<file path="config.mk">
export PLATFORM = ihp-sg13g2
export DESIGN_NAME = mem_arbiter_flat
export DESIGN_NICKNAME = d
export VERILOG_FILES = /design/src/rtl/mem_arb_pkg.sv /design/src/rtl/mem_arbiter_if.sv /design/src/rtl/mem_arb_prio.sv /design/src/rtl/mem_arbiter.sv /design/src/flat_wrapper.sv
export SDC_FILE = /design/constraint.sdc
export NUM_CORES = 1
export LEC_CHECK = 0
export BUFFER_PORTS_ARGS = -buffer_cell sg13g2_buf_2
export CAP_MARGIN = 20
export CORE_UTILIZATION = 32
export CTS_BUF_LIST = sg13g2_buf_4 sg13g2_buf_8 sg13g2_buf_16
export CTS_CLUSTER_SIZE = 8
export DETAILED_ROUTE_END_ITERATION = 6
export PLACE_DENSITY_LB_ADDON = 0.08
export SLEW_MARGIN = 40
export SYNTH_ARGS = -nofsm -noshare
export SYNTH_HDL_FRONTEND = slang
export SYNTH_HIERARCHICAL = 1
export SYNTH_SLANG_ARGS = --single-unit
</file>
<file path="constraint.sdc">
create_clock -name clk_i -period 1.33 [get_ports clk_i]
set_clock_uncertainty 0.1 [all_clocks]
set_input_delay 0.0665 -clock clk_i [delete_from_list [all_inputs] [get_ports clk_i]]
set_output_delay 0.0665 -clock clk_i [all_outputs]
set_load 0.02 [all_outputs]
</file>
<file path="src/rtl/mem_arb_pkg.sv">
// Shared types and constants for the memory-port arbiter.
package mem_arb_pkg;

    typedef enum logic {
        OWNER_IF = 1'b0,
        OWNER_D  = 1'b1
    } owner_e;

    localparam int unsigned StrbUnit            = 8;
    localparam int unsigned DefaultMaxDataBurst = 4;

    function automatic int unsigned strb_width(int unsigned data_width);
        return data_width / StrbUnit;
    endfunction

endpackage

</file>
<file path="src/rtl/mem_arbiter_if.sv">
// Fetch, load/store and memory-command signals of the shared memory port.
interface mem_arbiter_if #(
    parameter int unsigned ADDR_WIDTH = 32,
    parameter int unsigned DATA_WIDTH = 32
);
    import mem_arb_pkg::*;

    localparam int unsigned StrbWidth = strb_width(DATA_WIDTH);

    logic                  if_valid;
    logic                  if_ready;
    logic [ADDR_WIDTH-1:0] if_addr;
    logic                  if_rsp_valid;
    logic [DATA_WIDTH-1:0] if_rdata;

    logic                  d_valid;
    logic                  d_ready;
    logic [ADDR_WIDTH-1:0] d_addr;
    logic                  d_we;
    logic [DATA_WIDTH-1:0] d_wdata;
    logic [StrbWidth-1:0]  d_wstrb;
    logic                  d_rsp_valid;
    logic [DATA_WIDTH-1:0] d_rdata;

    logic                  mem_en;
    logic                  mem_we;
    logic [ADDR_WIDTH-1:0] mem_addr;
    logic [DATA_WIDTH-1:0] mem_wdata;
    logic [StrbWidth-1:0]  mem_wstrb;
    logic [DATA_WIDTH-1:0] mem_rdata;

    // Arbiter side.
    modport slave (
        input  if_valid, if_addr, d_valid, d_addr, d_we, d_wdata, d_wstrb, mem_rdata,
        output if_ready, if_rsp_valid, if_rdata, d_ready, d_rsp_valid, d_rdata,
        output mem_en, mem_we, mem_addr, mem_wdata, mem_wstrb
    );

    // Requester and memory side.
    modport master (
        output if_valid, if_addr, d_valid, d_addr, d_we, d_wdata, d_wstrb, mem_rdata,
        input  if_ready, if_rsp_valid, if_rdata, d_ready, d_rsp_valid, d_rdata,
        input  mem_en, mem_we, mem_addr, mem_wdata, mem_wstrb
    );

endinterface

</file>
<file path="src/rtl/mem_arb_prio.sv">
// Winner selection between fetch and data with a saturating data-streak counter
// that forces fetch through after MAX_DATA_BURST contested data grants.
module mem_arb_prio import mem_arb_pkg::*; #(
    parameter int unsigned MAX_DATA_BURST = DefaultMaxDataBurst
) (
    input  logic clk_i,
    input  logic rst_ni,
    input  logic if_valid_i,
    input  logic d_valid_i,
    input  logic slot_open_i,
    input  logic accept_i,
    output logic win_if_o,
    output logic win_d_o
);

    localparam int unsigned StreakW = $clog2(MAX_DATA_BURST + 1);
    localparam logic [StreakW-1:0] StreakMax = StreakW'(MAX_DATA_BURST);

    logic [StreakW-1:0] streak_q, streak_d;
    logic               pick_d;

    always_comb begin
        pick_d   = d_valid_i && (!if_valid_i || (streak_q < StreakMax));
        win_d_o  = slot_open_i && pick_d;
        win_if_o = slot_open_i && if_valid_i && !pick_d;

        streak_d = streak_q;
        if (accept_i) begin
            if (win_if_o) begin
                streak_d = '0;
            end else if (if_valid_i && (streak_q < StreakMax)) begin
                // Only data grants that made fetch wait count toward the streak.
                streak_d = streak_q + StreakW'(1);
            end
        end
    end

    always_ff @(posedge clk_i) begin
        if (!rst_ni) begin
            streak_q <= '0;
        end else begin
            streak_q <= streak_d;
        end
    end

endmodule

</file>
<file path="src/rtl/mem_arbiter.sv">
// Shares one fixed-latency memory port between instruction fetch and load/store,
// tracking the owner of the in-flight access to route its response back.
module mem_arbiter import mem_arb_pkg::*; #(
    parameter int unsigned ADDR_WIDTH     = 32,
    parameter int unsigned DATA_WIDTH     = 32,
    parameter int unsigned MEM_LATENCY    = 1,
    parameter int unsigned MAX_DATA_BURST = DefaultMaxDataBurst
) (
    input  logic          clk_i,
    input  logic          rst_ni,
    mem_arbiter_if.slave  bus
);

    localparam int unsigned CntW  = $clog2(MEM_LATENCY + 1);
    localparam int unsigned StrbW = strb_width(DATA_WIDTH);

    logic [CntW-1:0]       cnt_q, cnt_d;
    owner_e                owner_q, owner_d;
    logic                  owner_we_q, owner_we_d;

    logic                  slot_open, win_if, win_d, accept, rsp_fire;
    logic                  mem_we;
    logic [ADDR_WIDTH-1:0] mem_addr;
    logic [DATA_WIDTH-1:0] mem_wdata, rsp_data;
    logic [StrbW-1:0]      mem_wstrb;

    // Gating the slot with reset keeps every ready and memory command low in reset.
    assign slot_open = rst_ni && (cnt_q <= CntW'(1));
    assign accept    = win_if || win_d;

    mem_arb_prio #(
        .MAX_DATA_BURST (MAX_DATA_BURST)
    ) u_prio (
        .clk_i       (clk_i),
        .rst_ni      (rst_ni),
        .if_valid_i  (bus.if_valid),
        .d_valid_i   (bus.d_valid),
        .slot_open_i (slot_open),
        .accept_i    (accept),
        .win_if_o    (win_if),
        .win_d_o     (win_d)
    );

    always_comb begin
        mem_we    = 1'b0;
        mem_addr  = '0;
        mem_wdata = '0;
        mem_wstrb = '0;
        if (win_d) begin
            mem_we    = bus.d_we;
            mem_addr  = bus.d_addr;
            mem_wdata = bus.d_wdata;
            mem_wstrb = bus.d_wstrb;
        end else if (win_if) begin
            mem_addr  = bus.if_addr;
        end

        cnt_d      = cnt_q;
        owner_d    = owner_q;
        owner_we_d = owner_we_q;
        if (accept) begin
            cnt_d      = CntW'(MEM_LATENCY);
            owner_d    = win_d ? OWNER_D : OWNER_IF;
            owner_we_d = win_d && bus.d_we;
        end else if (cnt_q != '0) begin
            cnt_d = cnt_q - CntW'(1);
        end

        rsp_fire = rst_ni && (cnt_q == CntW'(1));
        rsp_data = owner_we_q ? '0 : bus.mem_rdata;
    end

    assign bus.if_ready     = win_if;
    assign bus.d_ready      = win_d;
    assign bus.mem_en       = accept;
    assign bus.mem_we       = mem_we;
    assign bus.mem_addr     = mem_addr;
    assign bus.mem_wdata    = mem_wdata;
    assign bus.mem_wstrb    = mem_wstrb;
    assign bus.if_rsp_valid = rsp_fire && (owner_q == OWNER_IF);
    assign bus.d_rsp_valid  = rsp_fire && (owner_q == OWNER_D);
    assign bus.if_rdata     = bus.if_rsp_valid ? rsp_data : '0;
    assign bus.d_rdata      = bus.d_rsp_valid  ? rsp_data : '0;

    always_ff @(posedge clk_i) begin
        if (!rst_ni) begin
            cnt_q      <= '0;
            owner_q    <= OWNER_IF;
            owner_we_q <= 1'b0;
        end else begin
            cnt_q      <= cnt_d;
            owner_q    <= owner_d;
            owner_we_q <= owner_we_d;
        end
    end

endmodule
</file>
<file path="src/flat_wrapper.sv">
// flat-port wrapper written by rule: the top's interface ports become plain ports
module mem_arbiter_flat import mem_arb_pkg::*;
#(
    parameter int unsigned ADDR_WIDTH     = 32,
    parameter int unsigned DATA_WIDTH     = 32,
    parameter int unsigned MEM_LATENCY    = 1,
    parameter int unsigned MAX_DATA_BURST = DefaultMaxDataBurst
)
  (clk_i, rst_ni, bus_if_valid, bus_if_addr, bus_d_valid, bus_d_addr, bus_d_we, bus_d_wdata, bus_d_wstrb, bus_mem_rdata, bus_if_ready, bus_if_rsp_valid, bus_if_rdata, bus_d_ready, bus_d_rsp_valid, bus_d_rdata, bus_mem_en, bus_mem_we, bus_mem_addr, bus_mem_wdata, bus_mem_wstrb);
  mem_arbiter_if #(.ADDR_WIDTH(ADDR_WIDTH), .DATA_WIDTH(DATA_WIDTH)) bus_i ();
  input  logic clk_i;
  input  logic rst_ni;
  input wire logic [$bits(bus_i.if_valid)-1:0] bus_if_valid;
  input wire logic [$bits(bus_i.if_addr)-1:0] bus_if_addr;
  input wire logic [$bits(bus_i.d_valid)-1:0] bus_d_valid;
  input wire logic [$bits(bus_i.d_addr)-1:0] bus_d_addr;
  input wire logic [$bits(bus_i.d_we)-1:0] bus_d_we;
  input wire logic [$bits(bus_i.d_wdata)-1:0] bus_d_wdata;
  input wire logic [$bits(bus_i.d_wstrb)-1:0] bus_d_wstrb;
  input wire logic [$bits(bus_i.mem_rdata)-1:0] bus_mem_rdata;
  output wire logic [$bits(bus_i.if_ready)-1:0] bus_if_ready;
  output wire logic [$bits(bus_i.if_rsp_valid)-1:0] bus_if_rsp_valid;
  output wire logic [$bits(bus_i.if_rdata)-1:0] bus_if_rdata;
  output wire logic [$bits(bus_i.d_ready)-1:0] bus_d_ready;
  output wire logic [$bits(bus_i.d_rsp_valid)-1:0] bus_d_rsp_valid;
  output wire logic [$bits(bus_i.d_rdata)-1:0] bus_d_rdata;
  output wire logic [$bits(bus_i.mem_en)-1:0] bus_mem_en;
  output wire logic [$bits(bus_i.mem_we)-1:0] bus_mem_we;
  output wire logic [$bits(bus_i.mem_addr)-1:0] bus_mem_addr;
  output wire logic [$bits(bus_i.mem_wdata)-1:0] bus_mem_wdata;
  output wire logic [$bits(bus_i.mem_wstrb)-1:0] bus_mem_wstrb;
  assign bus_i.if_valid = bus_if_valid;
  assign bus_i.if_addr = bus_if_addr;
  assign bus_i.d_valid = bus_d_valid;
  assign bus_i.d_addr = bus_d_addr;
  assign bus_i.d_we = bus_d_we;
  assign bus_i.d_wdata = bus_d_wdata;
  assign bus_i.d_wstrb = bus_d_wstrb;
  assign bus_i.mem_rdata = bus_mem_rdata;
  assign bus_if_ready = bus_i.if_ready;
  assign bus_if_rsp_valid = bus_i.if_rsp_valid;
  assign bus_if_rdata = bus_i.if_rdata;
  assign bus_d_ready = bus_i.d_ready;
  assign bus_d_rsp_valid = bus_i.d_rsp_valid;
  assign bus_d_rdata = bus_i.d_rdata;
  assign bus_mem_en = bus_i.mem_en;
  assign bus_mem_we = bus_i.mem_we;
  assign bus_mem_addr = bus_i.mem_addr;
  assign bus_mem_wdata = bus_i.mem_wdata;
  assign bus_mem_wstrb = bus_i.mem_wstrb;
  mem_arbiter #(.ADDR_WIDTH(ADDR_WIDTH), .DATA_WIDTH(DATA_WIDTH), .MEM_LATENCY(MEM_LATENCY), .MAX_DATA_BURST(MAX_DATA_BURST)) u_core (.clk_i(clk_i), .rst_ni(rst_ni), .bus(bus_i));
endmodule
</file>
==> metrics.txt <==
# TYPE chip_impl_metric gauge
chip_impl_metric{name="post-route-period-util",unit="%"} 96.18
chip_impl_info{name="endpoint_kind",value="output pin"} 1
chip_impl_metric{name="final_routed_drc_violation_total",unit=""} 0
chip_impl_metric{name="intPower",unit="W"} 0.0005750
chip_impl_metric{name="grt.total_usage",unit="%"} 11.20
chip_impl_info{name="clock-root-buffer",value="sg13g2_buf_4"} 1
chip_impl_info{name="critical_path.slowest_cell",value="sg13g2_dfrbpq_2"} 1
chip_impl_metric{name="synth_area",unit="sq um"} 2749
chip_impl_metric{name="cts_num_sinks",unit=""} 6
chip_impl_metric{name="worst_slew_pin_slew",unit="ps"} 166.4
chip_impl_metric{name="final_routed_wire_length_divided_by_cell_count",unit="um"} 23.53
chip_impl_metric{name="worst-endpoint-arrival",unit="ps"} 1110
chip_impl_info{name="crit_path_cell_trace",value="nand2b_1 > and3_2 > nand2b_2 > buf_8 > buf_2 > o21ai_1 > buf_2"} 1
chip_impl_metric{name="number_of_port_buffers",unit=""} 274
chip_impl_metric{name="fp.dieArea",unit="sq um"} 16300
chip_impl_metric{name="finalWeightedCongestion",unit=""} 0.6552
chip_impl_metric{name="rows",unit=""} 24
chip_impl_info{name="grt_setup_unrepaired",value="yes"} 1
chip_impl_metric{name="first_global_vias",unit=""} 2876
chip_impl_metric{name="power.share.switching",unit="%"} 35.48
chip_impl_info{name="worstHoldPathType",value="in -> reg"} 1
chip_impl_metric{name="dp_hpwl",unit="mm"} 12.83
chip_impl_metric{name="htree_num_levels",unit=""} 1
chip_impl_metric{name="antenna_violating_nets_post_route",unit=""} 0
chip_impl_metric{name="placeableCoreArea",unit="sq um"} 8361
chip_impl_metric{name="cellPowerDensity",unit="nW/um^2"} 163.1
chip_impl_metric{name="endpoints_failing_setup",unit=""} 0
chip_impl_metric{name="synth.avg_cell_area",unit="sq um"} 9.132
chip_impl_metric{name="total_switching_power",unit="W"} 0.0003163
chip_impl_metric{name="drt_iter0_drc",unit=""} 141
chip_impl_metric{name="die_h",unit="um"} 127.7
chip_impl_metric{name="worst_skew_pair.late_latency",unit="ps"} 160
chip_impl_metric{name="place_worst_setup_slack",unit="ps"} -7.599
chip_impl_metric{name="final.setup.tns",unit="ps"} 0
chip_impl_metric{name="post_route_cells_drive_above_1_share",unit="%"} 48.76
chip_impl_metric{name="pin_count_of_the_biggest_net_entering_global_routing",unit=""} 9
chip_impl_metric{name="grt_first_pass_wirelength",unit="mm"} 19.99
chip_impl_metric{name="cts_made_buffers",unit=""} 3
chip_impl_metric{name="drt_first_pass_iters",unit=""} 4
chip_impl_metric{name="die_x",unit="um"} 127.7
chip_impl_metric{name="crit_required",unit="ps"} 1160
chip_impl_metric{name="clock.fmax",unit="MHz"} 781.7
chip_impl_metric{name="areaGrowthSynthToFinish",unit="%"} 98.81
chip_impl_metric{name="slew_headroom",unit="%"} 93.37
chip_impl_metric{name="antenna_cells",unit=""} 0
chip_impl_metric{name="antenna_violations_before_repair",unit=""} 0
chip_impl_metric{name="clkSlewWorstSetupHoldPaths",unit="ps"} 30
chip_impl_metric{name="drv_fanout",unit=""} 0
chip_impl_metric{name="comb_power_share",unit="%"} 56.7
chip_impl_metric{name="power_leakage",unit="nW"} 221.2
chip_impl_info{name="path_common_cell",value="sg13g2_buf_2"} 1
chip_impl_metric{name="xor_xnor_fraction_of_synth_area",unit="%"} 0
chip_impl_metric{name="ys_ff_latch",unit=""} 6
chip_impl_metric{name="ioPinCount",unit=""} 275
chip_impl_metric{name="count_of_unique_library_cells_instantiated_by_yosys",unit=""} 26
chip_impl_metric{name="period_needed",unit="ps"} 1279
chip_impl_metric{name="clock_power_share",unit="%"} 14.4
chip_impl_metric{name="irDropWorstVdd",unit="mV"} 1.938
chip_impl_info{name="status",value="completed"} 1
chip_impl_metric{name="post_synthesis_mux_area_share",unit="%"} 0
chip_impl_metric{name="globalRoute.totalOverflow",unit=""} 0
chip_impl_metric{name="start_util",unit="%"} 32.88
chip_impl_metric{name="tap-cell-count",unit=""} 0
chip_impl_metric{name="routed_via_density",unit=""} 4.734
chip_impl_metric{name="max-cap-violations",unit=""} 0
chip_impl_metric{name="synth_compound_area_share",unit="%"} 13.20
chip_impl_metric{name="via_count",unit=""} 2864
chip_impl_metric{name="dp_cells",unit=""} 595
chip_impl_metric{name="syn-instance-count",unit=""} 301
chip_impl_metric{name="layoutNonFillerInstCount",unit=""} 605
chip_impl_metric{name="synth_simple_gate_area_share",unit="%"} 57.23
chip_impl_metric{name="sequential_element_share_of_the_synthesized_area",unit="%"} 10.69
chip_impl_metric{name="routed_wirelength",unit="mm"} 14.23
chip_impl_metric{name="nNetsFinal",unit=""} 744
chip_impl_metric{name="crit_fanout",unit=""} 6
chip_impl_metric{name="ys_warn_count",unit=""} 5
chip_impl_metric{name="layout.core_utilization",unit="%"} 65.36
chip_impl_metric{name="final-hold-violation-count",unit=""} 0
chip_impl_info{name="clock_tree_from_tritoncts",value="built"} 1
chip_impl_metric{name="timing.final.ws_setup",unit="ps"} 50.79
chip_impl_metric{name="cp_slowest_stage_delay",unit="ps"} 210
chip_impl_info{name="critPathLaunchType",value="flip-flop"} 1
chip_impl_metric{name="clk_path_buf_depth",unit=""} 2
chip_impl_info{name="setup.worst_path.class",value="reg -> out"} 1
chip_impl_info{name="dominant_combinational_cell_family_by_area_after_synthesis",value="simple AND/OR/NAND/NOR gates"} 1
chip_impl_metric{name="power.share.sequential",unit="%"} 28.9
chip_impl_metric{name="max_transition_viols_final",unit=""} 0
-- power groups by stage --
stage | combinational, W | sequential, W | clock, W
floorplan | 0.000236 | 0.000257 | 0
global placement | 0.000482 | 0.000260 | 0
detailed placement | 0.000490 | 0.000260 | 0
CTS | 0.000495 | 0.000258 | 0.000131
global route | 0.000546 | 0.000259 | 0.000142
finish | 0.000505 | 0.000258 | 0.000128
-- final timing paths --
kind | start | slack, ps | cells after the start | end
max reg2reg | u_core/u_prio/streak_q[2] | 90 | 7 | u_core/u_prio/streak_q[0]
min reg2reg | u_core/owner_we_q | 210 | 2 | u_core/owner_we_q
max | u_core/u_prio/streak_q[2] | 50 | 7 | bus_mem_addr[2]
min | bus_d_valid | 100 | 5 | u_core/owner_q
-- metrics by stage --
stage	hold slack, ps	cell area, sq um	total power, W
after floorplan	61.96	2778	0.0004933
after global placement	147.8	5287	0.0007420
after detailed placement	163.5	5287	0.0007498
after CTS	87.54	5367	0.0008843
after global routing	126.5	5465	0.0009469
final	102.3	5465	0.0008914
-- metal layers --
metal / GRT usage [%] / routed length [um] / vias to the layer above
Metal1: - / - / 1543
Metal2: 27.21 / 7260 / 1274
Metal3: 18.55 / 6743 / 47
Metal4: 0 / 231 / 0
Metal5: 0 / 0 / -
-- flip-flops by register name, indices dropped and copies added (netlist names) --
name                    flops
u_core/owner_q              1
u_core/u_prio/streak_q      3
u_core/cnt_q                1
u_core/owner_we_q           1
-- critical path, delay by kind of cell (launching register included) --
family	cells	cell delay, ps
flops	1	210
compound gates	1	100
simple gates	3	320
buf+inv	3	310
-- what timing repair did --
action                     CTS  global route
setup buffers                2             5
setup endpoints to repair   40            39
pin swaps                    1             3
resized for setup            6            11
hold endpoints to repair     1             0
hold buffers                 1             0
-- final cells by class --
class	count	area, sq um
Timing Repair Buffer	325	2934
Tie cell	6	43.55
Clock buffer	3	43.55
Inverter	37	201.4
Sequential cell	6	295.7
Fill cell	478	2896
Multi-Input combinational cell	228	1947
-- kinds of logic after synthesis --
logic type,after synthesis
buf+inv,65
compound gates,39
other cells,2
simple gates,189
flops,6
-- cells in the final DEF (no fill, tap or decap) --
master and instances:
sg13g2_buf_1 39, sg13g2_buf_2 281, sg13g2_and3_2 1, sg13g2_and3_1 2, sg13g2_dfrbpq_2 1, sg13g2_a21oi_2 1, sg13g2_dlygate4sd3_1 1, sg13g2_and2_1 38
sg13g2_nor2_1 65, sg13g2_nor4_2 1, sg13g2_a21oi_1 2, sg13g2_o21ai_1 34, sg13g2_and4_1 1, sg13g2_or2_1 2, sg13g2_nor2b_1 1, sg13g2_inv_1 37
sg13g2_nand4_1 1, sg13g2_tiehi 6, sg13g2_a221oi_1 1, sg13g2_buf_4 4, sg13g2_and2_2 1, sg13g2_nand2b_2 2, sg13g2_nand2b_1 3, sg13g2_nand3_1 34
sg13g2_nand2_1 35, sg13g2_a21o_1 1, sg13g2_nor4_1 1, sg13g2_buf_8 3, sg13g2_dfrbpq_1 5, sg13g2_nor3_1 1
-- synthesized netlist by cell type --
master / n / area, sq um
sg13g2_a21o_1: 1 / 12.70
sg13g2_o21ai_1: 34 / 308.4
sg13g2_inv_1: 37 / 201.4
sg13g2_nand2b_2: 1 / 14.52
sg13g2_buf_4: 4 / 58.06
sg13g2_buf_8: 3 / 70.76
sg13g2_nor4_1: 1 / 10.89
sg13g2_nand2b_1: 4 / 36.29
sg13g2_dfrbpq_1: 6 / 293.9
sg13g2_nor4_2: 1 / 21.77
sg13g2_nor2b_1: 1 / 9.072
sg13g2_nor3_1: 1 / 9.072
sg13g2_a21oi_1: 3 / 27.22
sg13g2_nand4_1: 1 / 10.89
sg13g2_nor2_1: 65 / 471.7
sg13g2_nand3_1: 34 / 308.4
sg13g2_buf_2: 12 / 108.9
sg13g2_buf_1: 9 / 65.32
sg13g2_nand2_1: 35 / 254.0
sg13g2_and2_1: 38 / 344.7
sg13g2_and4_1: 1 / 14.52
sg13g2_and2_2: 1 / 10.89
sg13g2_a221oi_1: 1 / 14.52
sg13g2_or2_1: 2 / 18.14
sg13g2_and3_1: 3 / 38.10
sg13g2_tiehi: 2 / 14.52
(Power assumes the default switching activity.)
